`src/rtl/wrr_arb_pkg.sv`:
```
// Shared constants, state encoding and helpers for the weighted round-robin arbiter.
package wrr_arb_pkg;

  localparam int NREQ        = 4;
  localparam int QW          = 3;
  localparam int IDW         = 2;
  localparam int DEF_QUANTUM = 3;

  typedef enum logic {
    IDLE = 1'b0,
    HOLD = 1'b1
  } state_t;

  function automatic logic [NREQ-1:0] id2onehot(input logic [IDW-1:0] id);
    return NREQ'(1) << id;
  endfunction

endpackage

```
`src/rtl/wrr_rr_pick.sv`:
```
// Wrapping first-set search: returns the first mask bit found scanning upward from start.
module wrr_rr_pick
  import wrr_arb_pkg::*;
(
  input  logic [NREQ-1:0] mask,
  input  logic [IDW-1:0]  start,
  output logic            found,
  output logic [IDW-1:0]  idx
);

  logic [NREQ-1:0] rot;
  logic [IDW-1:0]  off;

  // rot[k] is the request k positions after start, so the lowest set bit wins
  generate
    for (genvar gi = 0; gi < NREQ; gi++) begin : g_rot
      assign rot[gi] = mask[start + IDW'(gi)];
    end
  endgenerate

  always_comb begin
    off = '0;
    for (int k = NREQ - 1; k >= 0; k--) begin
      if (rot[k]) begin
        off = IDW'(k);
      end
    end
  end

  assign found = |rot;
  assign idx   = start + off;

endmodule

```
`src/rtl/wrr_arbiter.sv`:
```
// Weighted round-robin arbiter with per-port hold quanta (cfg_data+1 cycles).
// Optional WRR_ARB_LOCK_EN adds a lock input that stretches a hold past quantum expiry.
module wrr_arbiter #(
  parameter int NREQ = wrr_arb_pkg::NREQ,
  parameter int QW   = wrr_arb_pkg::QW
) (
  input  logic            clk,
  input  logic            rst,
  input  logic [NREQ-1:0] req,
  input  logic            cfg_we,
  input  logic [1:0]      cfg_sel,
  input  logic [QW-1:0]   cfg_data,
`ifdef WRR_ARB_LOCK_EN
  input  logic [NREQ-1:0] lock,
`endif
  output logic [NREQ-1:0] grant,
  output logic [1:0]      grant_id,
  output logic            grant_valid
);

  import wrr_arb_pkg::*;

  localparam logic [QW-1:0] CNT_ONE = QW'(1);

  state_t          state_reg, state_next;
  logic [NREQ-1:0] grant_reg, grant_next;
  logic [1:0]      id_reg, id_next;
  logic [1:0]      last_reg, last_next;
  logic [QW-1:0]   cnt_reg, cnt_next;
  logic [QW-1:0]   quanta_reg [NREQ];

  logic [NREQ-1:0] pick_mask;
  logic [1:0]      pick_start;
  logic [1:0]      pick_idx;
  logic            pick_found;
  logic            take_pick;
  logic            hold_locked;

  // Quantum register file; a write lands at the edge, so a grant on that edge sees the old value
  generate
    for (genvar gi = 0; gi < NREQ; gi++) begin : g_quanta
      always_ff @(posedge clk or posedge rst) begin
        if (rst) begin
          quanta_reg[gi] <= QW'(DEF_QUANTUM);
        end else if (cfg_we && (cfg_sel == 2'(gi))) begin
          quanta_reg[gi] <= cfg_data;
        end
      end
    end
  endgenerate

`ifdef WRR_ARB_LOCK_EN
  assign hold_locked = req[id_reg] & lock[id_reg];
`else
  assign hold_locked = 1'b0;
`endif

  // In HOLD last_reg equals id_reg, and masking the holder makes it lowest priority
  assign pick_mask  = req & ~grant_reg;
  assign pick_start = last_reg + 2'd1;

  wrr_rr_pick u_pick (
    .mask  (pick_mask),
    .start (pick_start),
    .found (pick_found),
    .idx   (pick_idx)
  );

  always_comb begin
    state_next = state_reg;
    grant_next = grant_reg;
    id_next    = id_reg;
    last_next  = last_reg;
    cnt_next   = cnt_reg;
    take_pick  = 1'b0;

    case (state_reg)
      IDLE: begin
        take_pick = pick_found;
      end
      HOLD: begin
        if (!req[id_reg]) begin
          if (pick_found) begin
            take_pick = 1'b1;
          end else begin
            state_next = IDLE;
            grant_next = '0;
            id_next    = '0;
            cnt_next   = '0;
          end
        end else if (cnt_reg != '0) begin
          cnt_next = cnt_reg - CNT_ONE;
        end else if (!hold_locked) begin
          if (pick_found) begin
            take_pick = 1'b1;
          end else begin
            cnt_next = quanta_reg[id_reg];
          end
        end
      end
      default: begin
        state_next = IDLE;
        grant_next = '0;
        id_next    = '0;
        cnt_next   = '0;
      end
    endcase

    // A new grant (from IDLE or as a bubble-free handover) always reloads the counter
    if (take_pick) begin
      state_next = HOLD;
      grant_next = id2onehot(pick_idx);
      id_next    = pick_idx;
      last_next  = pick_idx;
      cnt_next   = quanta_reg[pick_idx];
    end
  end

  always_ff @(posedge clk or posedge rst) begin
    if (rst) begin
      state_reg <= IDLE;
      grant_reg <= '0;
      id_reg    <= '0;
      last_reg  <= 2'd3;
      cnt_reg   <= '0;
    end else begin
      state_reg <= state_next;
      grant_reg <= grant_next;
      id_reg    <= id_next;
      last_reg  <= last_next;
      cnt_reg   <= cnt_next;
    end
  end

  assign grant       = grant_reg;
  assign grant_id    = id_reg;
  assign grant_valid = |grant_reg;

endmodule
```
`config.mk`:
```
export PLATFORM = asap7
export DESIGN_NAME = wrr_arbiter
export DESIGN_NICKNAME = d
export VERILOG_FILES = /design/src/rtl/wrr_arb_pkg.sv /design/src/rtl/wrr_rr_pick.sv /design/src/rtl/wrr_arbiter.sv
export SDC_FILE = /design/constraint.sdc
export NUM_CORES = 1
export LEC_CHECK = 0
export BUFFER_PORTS_ARGS = -buffer_cell BUFx2_ASAP7_75t_R
export CORE_UTILIZATION = 40
export CORNER = WC
export DETAILED_ROUTE_END_ITERATION = 8
export PLACE_DENSITY_LB_ADDON = 0.1
export SYNTH_ARGS = -nofsm -noshare
export SYNTH_HDL_FRONTEND = slang
export SYNTH_SLANG_ARGS = --single-unit
export TNS_END_PERCENT = 5
```
`constraint.sdc`:
```
# times in ps, capacitances in fF
create_clock -name clk -period 630 [get_ports clk]
set_input_delay 0 -clock clk [delete_from_list [all_inputs] [get_ports clk]]
set_output_delay 0 -clock clk [all_outputs]
set_load 1 [all_outputs]
```
==> results of run 1 <==
## worst min-delay path, delay by kind of cell
kind	cells	cell delay (ps)
buf+inv	4	137
## cell families (layout without fill, tap and decap cells)
family	Yosys count	count (layout)
AO/OA/AOI/OAI	63	63
XOR/XNOR	1	1
buffers and inverters	38	62
flip-flops	24	24
other	1	24
AND/OR/NAND/NOR	58	58
## power by group through the flow
stage | Sequential, W | Clock, W | Combinational, W
CTS | 0.0000668 | 0.0000158 | 0.000129
finish | 0.0000670 | 0.0000153 | 0.000130
detailed placement | 0.0000679 | 0 | 0.000128
floorplan | 0.0000604 | 0 | 0.000125
global route | 0.0000682 | 0.0000166 | 0.000136
global placement | 0.0000676 | 0 | 0.000128
## cell usage after synthesis (3+ instances only)
master                   count  area (sq um)
DFFASRHQNx1_ASAP7_75t_R     24          9.10
OAI21x1_ASAP7_75t_R          4         0.467
AND2x2_ASAP7_75t_R           6         0.525
OA21x2_ASAP7_75t_R          19          1.94
BUFx3_ASAP7_75t_R            3         0.262
AND3x1_ASAP7_75t_R           9         0.787
INVx1_ASAP7_75t_R           28          1.22
AO21x1_ASAP7_75t_R          10         0.875
BUFx2_ASAP7_75t_R            5         0.365
NOR2x1_ASAP7_75t_R           4         0.350
OA33x2_ASAP7_75t_R           3         0.437
OA211x2_ASAP7_75t_R         14          1.63
AO22x1_ASAP7_75t_R           3         0.394
AOI211x1_ASAP7_75t_R         3         0.525
OR3x1_ASAP7_75t_R           13          1.14
NAND2x1_ASAP7_75t_R         20          1.75
## final cells by class
type | count | area, sq um | share of cell area
Sequential cell | 24 | 9.10 | 0.322
Clock buffer | 3 | 0.219 | 0.00775
Timing Repair Buffer | 29 | 2.11 | 0.0749
Inverter | 29 | 1.37 | 0.0486
Multi-Input combinational cell | 122 | 12.7 | 0.449
Clock inverter | 1 | 0.0729 | 0.00258
Tie cell | 24 | 1.05 | 0.0372
Tap cell | 56 | 1.63 | 0.0579
## routing by layer
layer | vias up | part of all wire | GRT usage
M4 | 15 | 0.081 | 0.0143
M1 | 719 | - | -
M6 | 0 | 0 | 0
M3 | 108 | 0.50 | 0.129
M7 | - | 0 | 0
M2 | 1038 | 0.39 | 0.151
M5 | 0 | 0.022 | 0.0163
## final timing paths
path	to	start	slack (ps)
max	cnt_reg[1]$_DFFE_PP0P_	grant_id[0]$_DFFE_PP0P_	115
min	grant[1]$_DFFE_PP0P_	rst	1
max reg2reg	cnt_reg[1]$_DFFE_PP0P_	grant_id[0]$_DFFE_PP0P_	115
min reg2reg	last_reg[1]$_DFFE_PP1P_	last_reg[1]$_DFFE_PP1P_	107
max in group asynchronous	quanta_reg[6]$_DFFE_PP1P_	rst	447
min in group clk	quanta_reg[5]$_DFFE_PP0P_	cfg_sel[0]	3
## repair_timing
| action | CTS | global route |
|---|---|---|
| endpoints found under the hold margin | 22 | 0 |
| resized for setup | 0 | 0 |
| hold buffers | 10 | 0 |
## metrics by stage
| stage | util | setup WS, ps | total power [W] | instances | hold WS (ps) |
|---|---|---|---|---|---|
| after floorplan | - | 175 | 0.000186 | 208 | 14.8 |
| after global placement | 0.466 | 133 | 0.000195 | 274 | 46.8 |
| after detailed placement | 0.466 | 127 | 0.000196 | 274 | 46.2 |
| after CTS | 0.484 | 116 | 0.000212 | 288 | 0.339 |
| after global routing | 0.484 | 107 | 0.000221 | 288 | 1.67 |
| final | 0.484 | 115 | 0.000212 | 288 | 1.29 |
==> metrics.json, run 1 <==
{
  "layout": {
    "layout.cells.most_common": "BUFx2_ASAP7_75t_R",
    "final_layout_size_suffix_gt1_frac": 0.336,
    "total_inserted_antenna_cells": 0,
    "flip_flop_count_of_the_largest_register_all_copies_and_words_added": 12,
    "fin_nets": 245,
    "finalInstanceArea_sq_um": 28.2,
    "synth_to_layout_area_growth_pct": 17.3,
    "fillerInstances": 315,
    "layout_common_cells": "BUFx2_ASAP7_75t_R (32), INVx1_ASAP7_75t_R (28), DFFASRHQNx1_ASAP7_75t_R (24), TIEHIx1_ASAP7_75t_R (24), NAND2x1_ASAP7_75t_R (20)"
  },
  "routing": {
    "routed-via-count": 1880,
    "detail_route.iter0.violations": 52,
    "route.final.wire_length_um": 492,
    "routed_wire_length_per_instance_um": 1.71,
    "m3_length_um": 245,
    "wl_m2_um": 194,
    "routed_via_density": 6.53,
    "antenna_violating_nets_post_route": 0,
    "m4_wirelength_um": 40,
    "drc": 0,
    "dr.pass1.iters": 4
  },
  "global_routing": {
    "global_route_wire_length_before_repair_um": 808,
    "grt_overflow": 0,
    "grt_start_max_net_pins": 15,
    "grt.total_usage": 0.0642,
    "grt_pass1_vias": 1756
  },
  "timing": {
    "layout_min_cycle_time_ps": 515,
    "sum_of_negative_setup_slack_ps": 0,
    "min_period_over_period": 0.818,
    "timing.final.setup_violations": 0,
    "grt_setup_unrepaired": "no",
    "max_clock_freq_mhz": 1940,
    "timing.clock.skew_ps": 7.68,
    "maxSlewViolCount": 0,
    "worst-slew-pin-transition_ps": 163,
    "timing.max_slew.rel_slack": 0.491,
    "hold_viol_final": 0
  },
  "die": {
    "standard_cell_row_count": 28,
    "effective_utilization_at_floorplan": 0.412,
    "design.die.area_sq_um": 95.2,
    "die_x_um": 9.76,
    "placeableCoreArea_sq_um": 58.4,
    "die_h_um": 9.76,
    "boundaryPins": 19
  },
  "power": {
    "power_report.internal_total_w": 0.000123,
    "share_clk_of_total_power": 0.072,
    "peakVddDrop_mv": 1.59,
    "power.leakage_nw": 243,
    "seqPwrFrac": 0.316,
    "power.switching_w": 0.0000896,
    "comb_power_share": 0.613,
    "switching_share": 0.422,
    "power.density_cell_area_mw_per_mm2": 7520
  },
  "yosys": {
    "synthesis.area_per_instance_sq_um": 0.130,
    "main_combinational_cell_family_by_area_after_synthesis": "compound AO/OA/AOI/OAI gates",
    "synth_flop_cell": "DFFASRHQNx1_ASAP7_75t_R",
    "post_synth_and_or_nand_nor_area_fraction": 0.219,
    "xor_xnor_share_of_the_synthesized_area": 0.00666,
    "synth-adder-area-share": 0,
    "synth_warnings": 1,
    "synth.ff_latch_count": 24,
    "yosys.cell_types.count": 29,
    "netlist_instances": 185,
    "compound_gate_portion_of_the_synthesized_area": 0.300,
    "mappedNetlistArea_sq_um": 24.1,
    "ys_async_sr_fraction": 1.00,
    "seq_area_frac_synth": 0.378
  },
  "worst_setup_path": {
    "critical_path.max_fanout": 9,
    "critical_path.endpoint_type": "flip-flop",
    "cp.arrival_ps": 587,
    "timing.critical_path.from_type": "flip-flop",
    "crit_path_frequent_cell": "OA211x2_ASAP7_75t_R",
    "worst-endpoint-required_ps": 701,
    "r2r_cells": 5,
    "crit_path_leading_delay_family": "compound AO/OA/AOI/OAI gates",
    "worst-setup-path-type": "flip-flop to flip-flop",
    "path_buf_inv": 0,
    "critPathSlowestCell": "DFFASRHQNx1_ASAP7_75t_R",
    "timing.critical_path.slowest_cell_delay_ps": 167,
    "worstPathCellList": "OA211x2, OR3x1, OA211x2, OA211x2, OA33x2",
    "timing.critical_path.depth": 5
  },
  "clocking": {
    "cts_buffer_depth": 2,
    "tritoncts": "done",
    "clock_root_cell": "BUFx2_ASAP7_75t_R",
    "worst_skew_pair.late_latency_ps": 74,
    "cts_sinks": 24,
    "cts_buffers": 3,
    "cts_max_level": 1,
    "setup_bufs_post_cts": 0,
    "clk_pin_slew_worst_paths_ps": 65
  },
  "placement": {
    "dpl-instance-area_sq_um": 27.2,
    "detailed_place_hpwl_um": 395,
    "gp_congestion": 0.559,
    "buffers_added_on_ports": 18
  },
  "hold_path": {
    "hp-class": "input pin to async pin"
  },
  "job": {
    "drv_cap": 0
  },
  "outcome": {
    "result_of_the_run": "finished clean"
  }
}
No activity file was read; power rests on OpenSTA's default activity.
==> inputs of run 2 (changes only) <==
==> constraint.sdc (replaced) <==
# times in ps, capacitances in fF
create_clock -name clk -period 460 [get_ports clk]
set_input_delay 0 -clock clk [delete_from_list [all_inputs] [get_ports clk]]
set_output_delay 0 -clock clk [all_outputs]
set_load 1 [all_outputs]
==> run 2 against run 1 <==
Routed wire length is 9.3% higher. Global-route usage rose by 0.45 points. Highest routed layer unchanged. Non-clock buffer count is 17 higher.
==> metrics.json, run 2 (synthesis gave the netlist of run 1 again) <==
{
  "clocking": {
    "worst_skew_pair.late_latency": {"value": 75, "unit": "ps", "change": "about the same"},
    "cts_buffer_depth": {"value": 2, "change": "unchanged"},
    "clk_pin_slew_worst_paths": {"value": 67, "unit": "ps", "change": "+2 ps"},
    "cts_buffers": {"value": 3, "change": "unchanged"},
    "clock_root_cell": "BUFx2_ASAP7_75t_R",
    "tritoncts": "done",
    "cts_max_level": {"value": 1, "change": "unchanged"},
    "cts_sinks": {"value": 24, "change": "unchanged"}
  },
  "power": {
    "seqPwrFrac": {"value": 0.264, "change": "-0.052"},
    "power.density_cell_area": {"value": 10500, "unit": "mW/mm^2", "change": "+40%"},
    "peakVddDrop": {"value": 2.84, "unit": "mV", "change": "+79%"},
    "comb_power_share": {"value": 0.668, "change": "+0.055"},
    "power_report.internal_total": {"value": 0.000183, "unit": "W", "change": "+49%"},
    "share_clk_of_total_power": {"value": 0.068, "change": "-0.004"},
    "power.switching": {"value": 0.000130, "unit": "W", "change": "+45%"},
    "switching_share": {"value": 0.415, "change": "-0.00701"},
    "power.leakage": {"value": 266, "unit": "nW", "change": "+9.6%"}
  },
  "die": {
    "standard_cell_row_count": {"value": 28, "change": "unchanged"},
    "placeableCoreArea": {"value": 58.4, "unit": "sq um", "change": "unchanged"},
    "design.die.area": {"value": 95.2, "unit": "sq um", "change": "unchanged"},
    "effective_utilization_at_floorplan": {"value": 0.412, "change": "unchanged"},
    "die_x": {"value": 9.76, "unit": "um", "change": "unchanged"},
    "boundaryPins": {"value": 19, "change": "unchanged"},
    "die_h": {"value": 9.76, "unit": "um", "change": "unchanged"}
  },
  "routing": {
    "route.final.wire_length": {"value": 538, "unit": "um", "change": "+9.3%"},
    "routed_via_density": {"value": 6.58, "change": "+0.86%"},
    "routed-via-count": {"value": 2008, "change": "+6.8%"},
    "routed_wire_length_per_instance": {"value": 1.76, "unit": "um", "change": "+3.3%"},
    "detail_route.iter0.violations": {"value": 78, "change": "+50%"},
    "dr.pass1.iters": {"value": 4, "change": "unchanged"},
    "drc": {"value": 0, "change": "unchanged"},
    "antenna_violating_nets_post_route": {"value": 0, "change": "unchanged"}
  },
  "hold_path": {
    "hp-class": "input pin to flip-flop"
  },
  "layout": {
    "final_util": {"value": 0.508, "change": "+0.0242"},
    "flip_flop_count_of_the_largest_register_all_copies_and_words_added": {"value": 12, "change": "unchanged"},
    "layout.cells.most_common": "BUFx2_ASAP7_75t_R",
    "layout_common_cells": "BUFx2_ASAP7_75t_R (43), INVx1_ASAP7_75t_R (28), DFFASRHQNx1_ASAP7_75t_R (24), TIEHIx1_ASAP7_75t_R (24), NAND2x1_ASAP7_75t_R (20)",
    "final_layout_size_suffix_gt1_frac": {"value": 0.390, "change": "+0.0534"},
    "synth_to_layout_area_growth_pct": 23.1,
    "fin_nets": {"value": 262, "change": "+6.9%"},
    "total_inserted_antenna_cells": {"value": 0, "change": "unchanged"}
  },
  "timing": {
    "hold_viol_final": {"value": 0, "change": "unchanged"},
    "timing.clock.skew": {"value": 8.09, "unit": "ps", "change": "+0.417 ps"},
    "worst-slew-pin-transition": {"value": 252, "unit": "ps", "change": "+89.2 ps"},
    "grt_setup_unrepaired": "yes",
    "max_clock_freq": {"value": 2180, "unit": "MHz", "change": "+12%"},
    "final_critical_path_setup_slack": {"value": 1.41, "unit": "ps", "change": "-113 ps"},
    "timing.max_slew.rel_slack": {"value": 0.213, "change": "-0.279"},
    "layout_min_cycle_time": {"value": 459, "unit": "ps", "change": "-56.5 ps"},
    "timing.final.setup_violations": {"value": 0, "change": "unchanged"},
    "min_period_over_period": {"value": 0.997, "change": "+0.179"},
    "maxSlewViolCount": {"value": 0, "change": "unchanged"}
  },
  "job": {
    "drv_cap": {"value": 0, "change": "unchanged"}
  },
  "worst_setup_path": {
    "critical_path.endpoint_type": "flip-flop",
    "cp.arrival": {"value": 531, "unit": "ps", "change": "-55 ps"},
    "worst-setup-path-type": "flip-flop to flip-flop",
    "critical_path.max_fanout": {"value": 8, "change": "-1"},
    "worst-endpoint-required": {"value": 533, "unit": "ps", "change": "-169 ps"},
    "timing.critical_path.from_type": "flip-flop"
  },
  "placement": {
    "gp_congestion": {"value": 0.617, "change": "+10%"},
    "buffers_added_on_ports": {"value": 18, "change": "unchanged"},
    "detailed_place_hpwl": {"value": 434, "unit": "um", "change": "+10%"},
    "placement.setup.worst_slack": {"value": 0.693, "unit": "ps", "change": "-126 ps"}
  },
  "outcome": {
    "result_of_the_run": "finished clean"
  },
  "global_routing": {
    "grt_pass1_vias": {"value": 1779, "change": "+1.3%"},
    "global_route_wire_length_before_repair": {"value": 855, "unit": "um", "change": "+5.8%"},
    "grt_overflow": {"value": 0, "change": "unchanged"},
    "grt.total_usage": {"value": 0.0687, "change": "+0.00448"},
    "grt_start_max_net_pins": {"value": 17, "change": "+2"}
  }
}
==> run 2: what timing repair did <==
| item | in CTS | in global routing |
|---|---|---|
| hold buffers | 10 | 0 |
| gates cloned | 0 | 0 |
| gates resized for setup | 3 | 3 |
| setup buffers | 2 | 1 |
| endpoints found under the setup margin | 4 | 6 |
| pin swaps | 1 | 1 |
| endpoints found under the hold margin | 17 | 0 |
==> run 2: power by group through the flow <==
stage | registers (W) | clock network, W | logic [W]
3_3_place_gp | 0.0000837 | 0 | 0.000199
2_1_floorplan | 0.0000827 | 0 | 0.000171
5_1_grt | 0.0000838 | 0.0000233 | 0.000218
3_5_place_dp | 0.0000842 | 0 | 0.000200
6_report | 0.0000826 | 0.0000212 | 0.000209
4_1_cts | 0.0000826 | 0.0000218 | 0.000205
==> run 2: cell type report <==
type / instances / area, sq um
Tap cell: 56 / 1.63
Fill cell: 347 / 28.7
Timing Repair Buffer: 46 / 3.50
Clock inverter: 1 / 0.0729
Clock buffer: 3 / 0.219
Multi-Input combinational cell: 122 / 12.7
Tie cell: 24 / 1.05
Sequential cell: 24 / 9.10
Inverter: 29 / 1.37
==> run 2: critical path: stages, from the launching register on <==
cell and delay (ps):
DFFASRHQNx1_ASAP7_75t_R 135, BUFx3_ASAP7_75t_R 50, OR3x1_ASAP7_75t_R 43, AND3x1_ASAP7_75t_R 33, BUFx2_ASAP7_75t_R 45, AO21x1_ASAP7_75t_R 36, OA211x2_ASAP7_75t_R 55, OA33x2_ASAP7_75t_R 57
==> run 2: final timing paths <==
check,from,to,slack [ps],cells past startpoint
worst max-delay path,last_reg[0]$_DFFE_PP1P_,cnt_reg[0]$_DFFE_PP0P_,1,7
worst min-delay path,cfg_sel[0],quanta_reg[4]$_DFFE_PP1P_,5,4
worst max register to register,last_reg[0]$_DFFE_PP1P_,cnt_reg[0]$_DFFE_PP0P_,1,7
worst min register to register,last_reg[1]$_DFFE_PP1P_,last_reg[1]$_DFFE_PP1P_,113,1
max in group asynchronous,rst,cnt_reg[1]$_DFFE_PP0P_,278,5
min in group asynchronous,rst,grant[2]$_DFFE_PP0P_,23,4
==> run 2: routing by layer <==
metal / global-route usage / routed length, um
M4: 0.0110 / 41
M2: 0.170 / 228
M6: 0 / 0
M3: 0.136 / 255
M7: 0 / 0
M5: 0.0154 / 13
==> run 2: through the flow <==
stage	setup TNS [ps]	cell area (sq um)	power, W	hold WS (ps)	std cells
6_report	0	29.6	0.000313	4.72	305
4_1_cts	0	29.5	0.000310	1.65	304
3_3_place_gp	0	28.3	0.000282	47.4	288
3_5_place_dp	0	28.3	0.000284	48.2	288
5_1_grt	-24.9	29.6	0.000325	1.62	305
2_1_floorplan	0	25.1	0.000254	14.8	208
==> inputs of run 3 (changes only) <==
--- a/config.mk
+++ b/config.mk
@@ -6,7 +6,9 @@
 export NUM_CORES = 1
 export LEC_CHECK = 0
 export BUFFER_PORTS_ARGS = -buffer_cell BUFx2_ASAP7_75t_R
-export CORE_UTILIZATION = 40
+export CELL_PAD_IN_SITES_DETAIL_PLACEMENT = 0
+export CELL_PAD_IN_SITES_GLOBAL_PLACEMENT = 2
+export CORE_UTILIZATION = 35
 export CORNER = WC
 export DETAILED_ROUTE_END_ITERATION = 8
 export PLACE_DENSITY_LB_ADDON = 0.1
==> run 3 against run 2 <==
Hold slack got worse by 3.2 ps. First-iteration DRC count fell by 55%. The run now ends with negative setup slack unresolved. Global-route usage fell by 0.23 points. Routed wire length rose by 3.3%. Design area rose by 0.44%. Largest power group unchanged. Non-clock buffer count fell by 1. Register-to-register slack got worse by 2 ps. Flip-flop and latch count did not move. Power rose by 1.9%. Clock skew rose by 0.23 ps.
==> metrics.json, run 3 (synthesis gave the netlist of run 1 again) <==
{
  "routing": {
    "drc": {"value": 0, "change": "unchanged"},
    "wl_m2": {"value": 229, "unit": "um", "change": "+0.44%"},
    "routed-via-count": {"value": 1981, "change": "-1.3%"},
    "routed_via_density": {"value": 6.43, "change": "-2.3%"},
    "antenna_violating_nets_post_route": {"value": 0, "change": "unchanged"},
    "m3_length": {"value": 272, "unit": "um", "change": "+6.7%"},
    "routed_wire_length_per_instance": {"value": 1.81, "unit": "um", "change": "+2.3%"},
    "m4_wirelength": {"value": 42, "unit": "um", "change": "+2.4%"},
    "dr.pass1.iters": {"value": 4, "change": "unchanged"},
    "route.final.wire_length": {"value": 556, "unit": "um", "change": "+3.3%"},
    "detail_route.iter0.violations": {"value": 35, "change": "-55%"}
  },
  "power": {
    "power.leakage": {"value": 267, "unit": "nW", "change": "+0.24%"},
    "peakVddDrop": {"value": 2.62, "unit": "mV", "change": "-7.8%"},
    "power.density_cell_area": {"value": 10700, "unit": "mW/mm^2", "change": "+1.5%"}
  },
  "layout": {
    "layout.cells.most_common": "BUFx2_ASAP7_75t_R",
    "final_layout_size_suffix_gt1_frac": {"value": 0.387, "change": "-0.00246"},
    "finalInstanceArea": {"value": 29.8, "unit": "sq um", "change": "+0.44%"},
    "total_inserted_antenna_cells": {"value": 0, "change": "unchanged"},
    "layout_common_cells": "BUFx2_ASAP7_75t_R (43), INVx1_ASAP7_75t_R (28), DFFASRHQNx1_ASAP7_75t_R (24), TIEHIx1_ASAP7_75t_R (24), NAND2x1_ASAP7_75t_R (20)",
    "flip_flop_count_of_the_largest_register_all_copies_and_words_added": {"value": 12, "change": "unchanged"},
    "synth_to_layout_area_growth_pct": 23.7,
    "fin_nets": {"value": 261, "change": "-0.38%"}
  },
  "timing": {
    "sum_of_negative_setup_slack": {"value": -0.854, "unit": "ps", "change": "-0.854 ps"},
    "maxSlewViolCount": {"value": 0, "change": "unchanged"},
    "timing.clock.skew": {"value": 8.33, "unit": "ps", "change": "+0.232 ps"},
    "grt_setup_unrepaired": "yes",
    "hold_ws": {"value": 1.56, "unit": "ps", "change": "-3.16 ps"},
    "min_period_over_period": {"value": 1.00, "change": "+0.00411"},
    "hold_viol_final": {"value": 0, "change": "unchanged"},
    "worst-slew-pin-transition": {"value": 190, "unit": "ps", "change": "-62.1 ps"},
    "max_clock_freq": {"value": 2170, "unit": "MHz", "change": "-0.41%"},
    "timing.max_slew.rel_slack": {"value": 0.407, "change": "+0.194"},
    "final_critical_path_setup_slack": {"value": -0.483, "unit": "ps", "change": "-1.89 ps"},
    "layout_min_cycle_time": {"value": 460, "unit": "ps", "change": "+1.89 ps"},
    "timing.final.setup_violations": {"value": 2, "change": "+2"}
  },
  "die": {
    "die_x": {"value": 10.3, "unit": "um", "change": "+5.5%"},
    "standard_cell_row_count": {"value": 30, "change": "+7.1%"},
    "die_h": {"value": 10.3, "unit": "um", "change": "+5.5%"},
    "design.die.area": {"value": 106, "unit": "sq um", "change": "+11%"},
    "effective_utilization_at_floorplan": {"value": 0.360, "change": "-0.0526"},
    "placeableCoreArea": {"value": 66.9, "unit": "sq um", "change": "+15%"},
    "boundaryPins": {"value": 19, "change": "unchanged"}
  },
  "worst_setup_path": {
    "worst-setup-path-type": "flip-flop to flip-flop",
    "worst-endpoint-required": {"value": 509, "unit": "ps", "change": "-23 ps"},
    "cp.arrival": {"value": 510, "unit": "ps", "change": "-21 ps"},
    "critical_path.endpoint_type": "flip-flop",
    "timing.critical_path.from_type": "flip-flop",
    "critical_path.max_fanout": {"value": 7, "change": "-1"}
  },
  "global_routing": {
    "grt_start_max_net_pins": {"value": 25, "change": "+8"},
    "global_route_wire_length_before_repair": {"value": 911, "unit": "um", "change": "+6.5%"},
    "grt_pass1_vias": {"value": 1833, "change": "+3.0%"},
    "grt.total_usage": {"value": 0.0664, "change": "-0.00231"},
    "grt_overflow": {"value": 0, "change": "unchanged"}
  },
  "clocking": {
    "cts_max_level": {"value": 1, "change": "unchanged"},
    "cts_sinks": {"value": 24, "change": "unchanged"},
    "worst_skew_pair.late_latency": {"value": 75, "unit": "ps", "change": "about the same"},
    "clk_pin_slew_worst_paths": {"value": 67, "unit": "ps", "change": "about the same"},
    "cts_buffers": {"value": 3, "change": "unchanged"},
    "tritoncts": "done",
    "clock_root_cell": "BUFx2_ASAP7_75t_R",
    "cts_buffer_depth": {"value": 2, "change": "unchanged"}
  },
  "placement": {
    "buffers_added_on_ports": {"value": 18, "change": "unchanged"},
    "placement.setup.worst_slack": {"value": -8.04, "unit": "ps", "change": "-8.73 ps"},
    "detailed_place_hpwl": {"value": 440, "unit": "um", "change": "+1.4%"},
    "gp_congestion": {"value": 0.576, "change": "-6.7%"},
    "dpl-instance-area": {"value": 28.5, "unit": "sq um", "change": "+0.82%"}
  },
  "outcome": {
    "violated_checks": "negative setup slack",
    "result_of_the_run": "complete, but fails checks"
  },
  "job": {
    "drv_cap": {"value": 0, "change": "unchanged"}
  },
  "hold_path": {
    "hp-class": "input pin to flip-flop"
  }
}
[run 3: changes by cell type in the layout (fill, tap and decap cells not counted), sizes merged]
cell / before / now
INV: 30 / 29
[run 3: stage by stage]
stage                      util  cells  power [W]
final                     0.445    308   0.000319
after global routing      0.445    308   0.000332
after CTS                 0.445    308   0.000319
after detailed placement  0.426    293   0.000288
after global placement    0.426    293   0.000287
after floorplan               -    208   0.000254
[run 3: routing by layer]
layer	GRT usage	vias up	part of all wire
M2	0.157	1102	0.41
M3	0.133	114	0.49
M1	-	751	-
M7	0	-	0
M6	0	0	0
M5	0.0144	0	0.022
M4	0.0165	14	0.076
[run 3: final timing paths]
kind / cells past startpoint / from / end / slack [ps]
min in group asynchronous: 4 / rst / grant[2]$_DFFE_PP0P_ / 6
worst min register to register: 2 / quanta_reg[6]$_DFFE_PP1P_ / quanta_reg[6]$_DFFE_PP1P_ / 113
worst max-delay path: 6 / last_reg[0]$_DFFE_PP1P_ / grant[3]$_DFFE_PP0P_ / -0.5
worst min-delay path: 4 / cfg_sel[0] / quanta_reg[5]$_DFFE_PP0P_ / 2
max in group asynchronous: 4 / rst / quanta_reg[6]$_DFFE_PP1P_ / 354
worst max register to register: 6 / last_reg[0]$_DFFE_PP1P_ / grant[3]$_DFFE_PP0P_ / -0.5
[run 3: power breakdown]
part           internal, W   total, W  switching [W]
Clock            0.0000110  0.0000260      0.0000150
Sequential       0.0000678  0.0000825      0.0000146
Combinational     0.000110   0.000210       0.000101
Total             0.000188   0.000319       0.000130
[run 3: timing repair]
action                                 CTS  global route
hold buffers                             9             0
setup buffers                            2             0
setup endpoints to repair                6             7
pin swaps                                1             1
gates resized for setup                  3             0
endpoints found under the hold margin   26             0
[run 3: critical path, stage by stage (launching register included)]
cell                     delay (ps)
DFFASRHQNx1_ASAP7_75t_R         137
AND3x2_ASAP7_75t_R               50
AO21x1_ASAP7_75t_R               34
OA211x2_ASAP7_75t_R              56
OR4x1_ASAP7_75t_R                84
BUFx3_ASAP7_75t_R                49
OAI22x1_ASAP7_75t_R              25
[run 3: area by class of cell]
cell class	count	area, sq um
fill	365	37.1
timing repair buffer	45	3.41
inverter	29	1.37
tie	24	1.05
tap	60	1.75
sequential	24	9.10
clock buffer	4	0.394
multi-input combinational	122	12.7
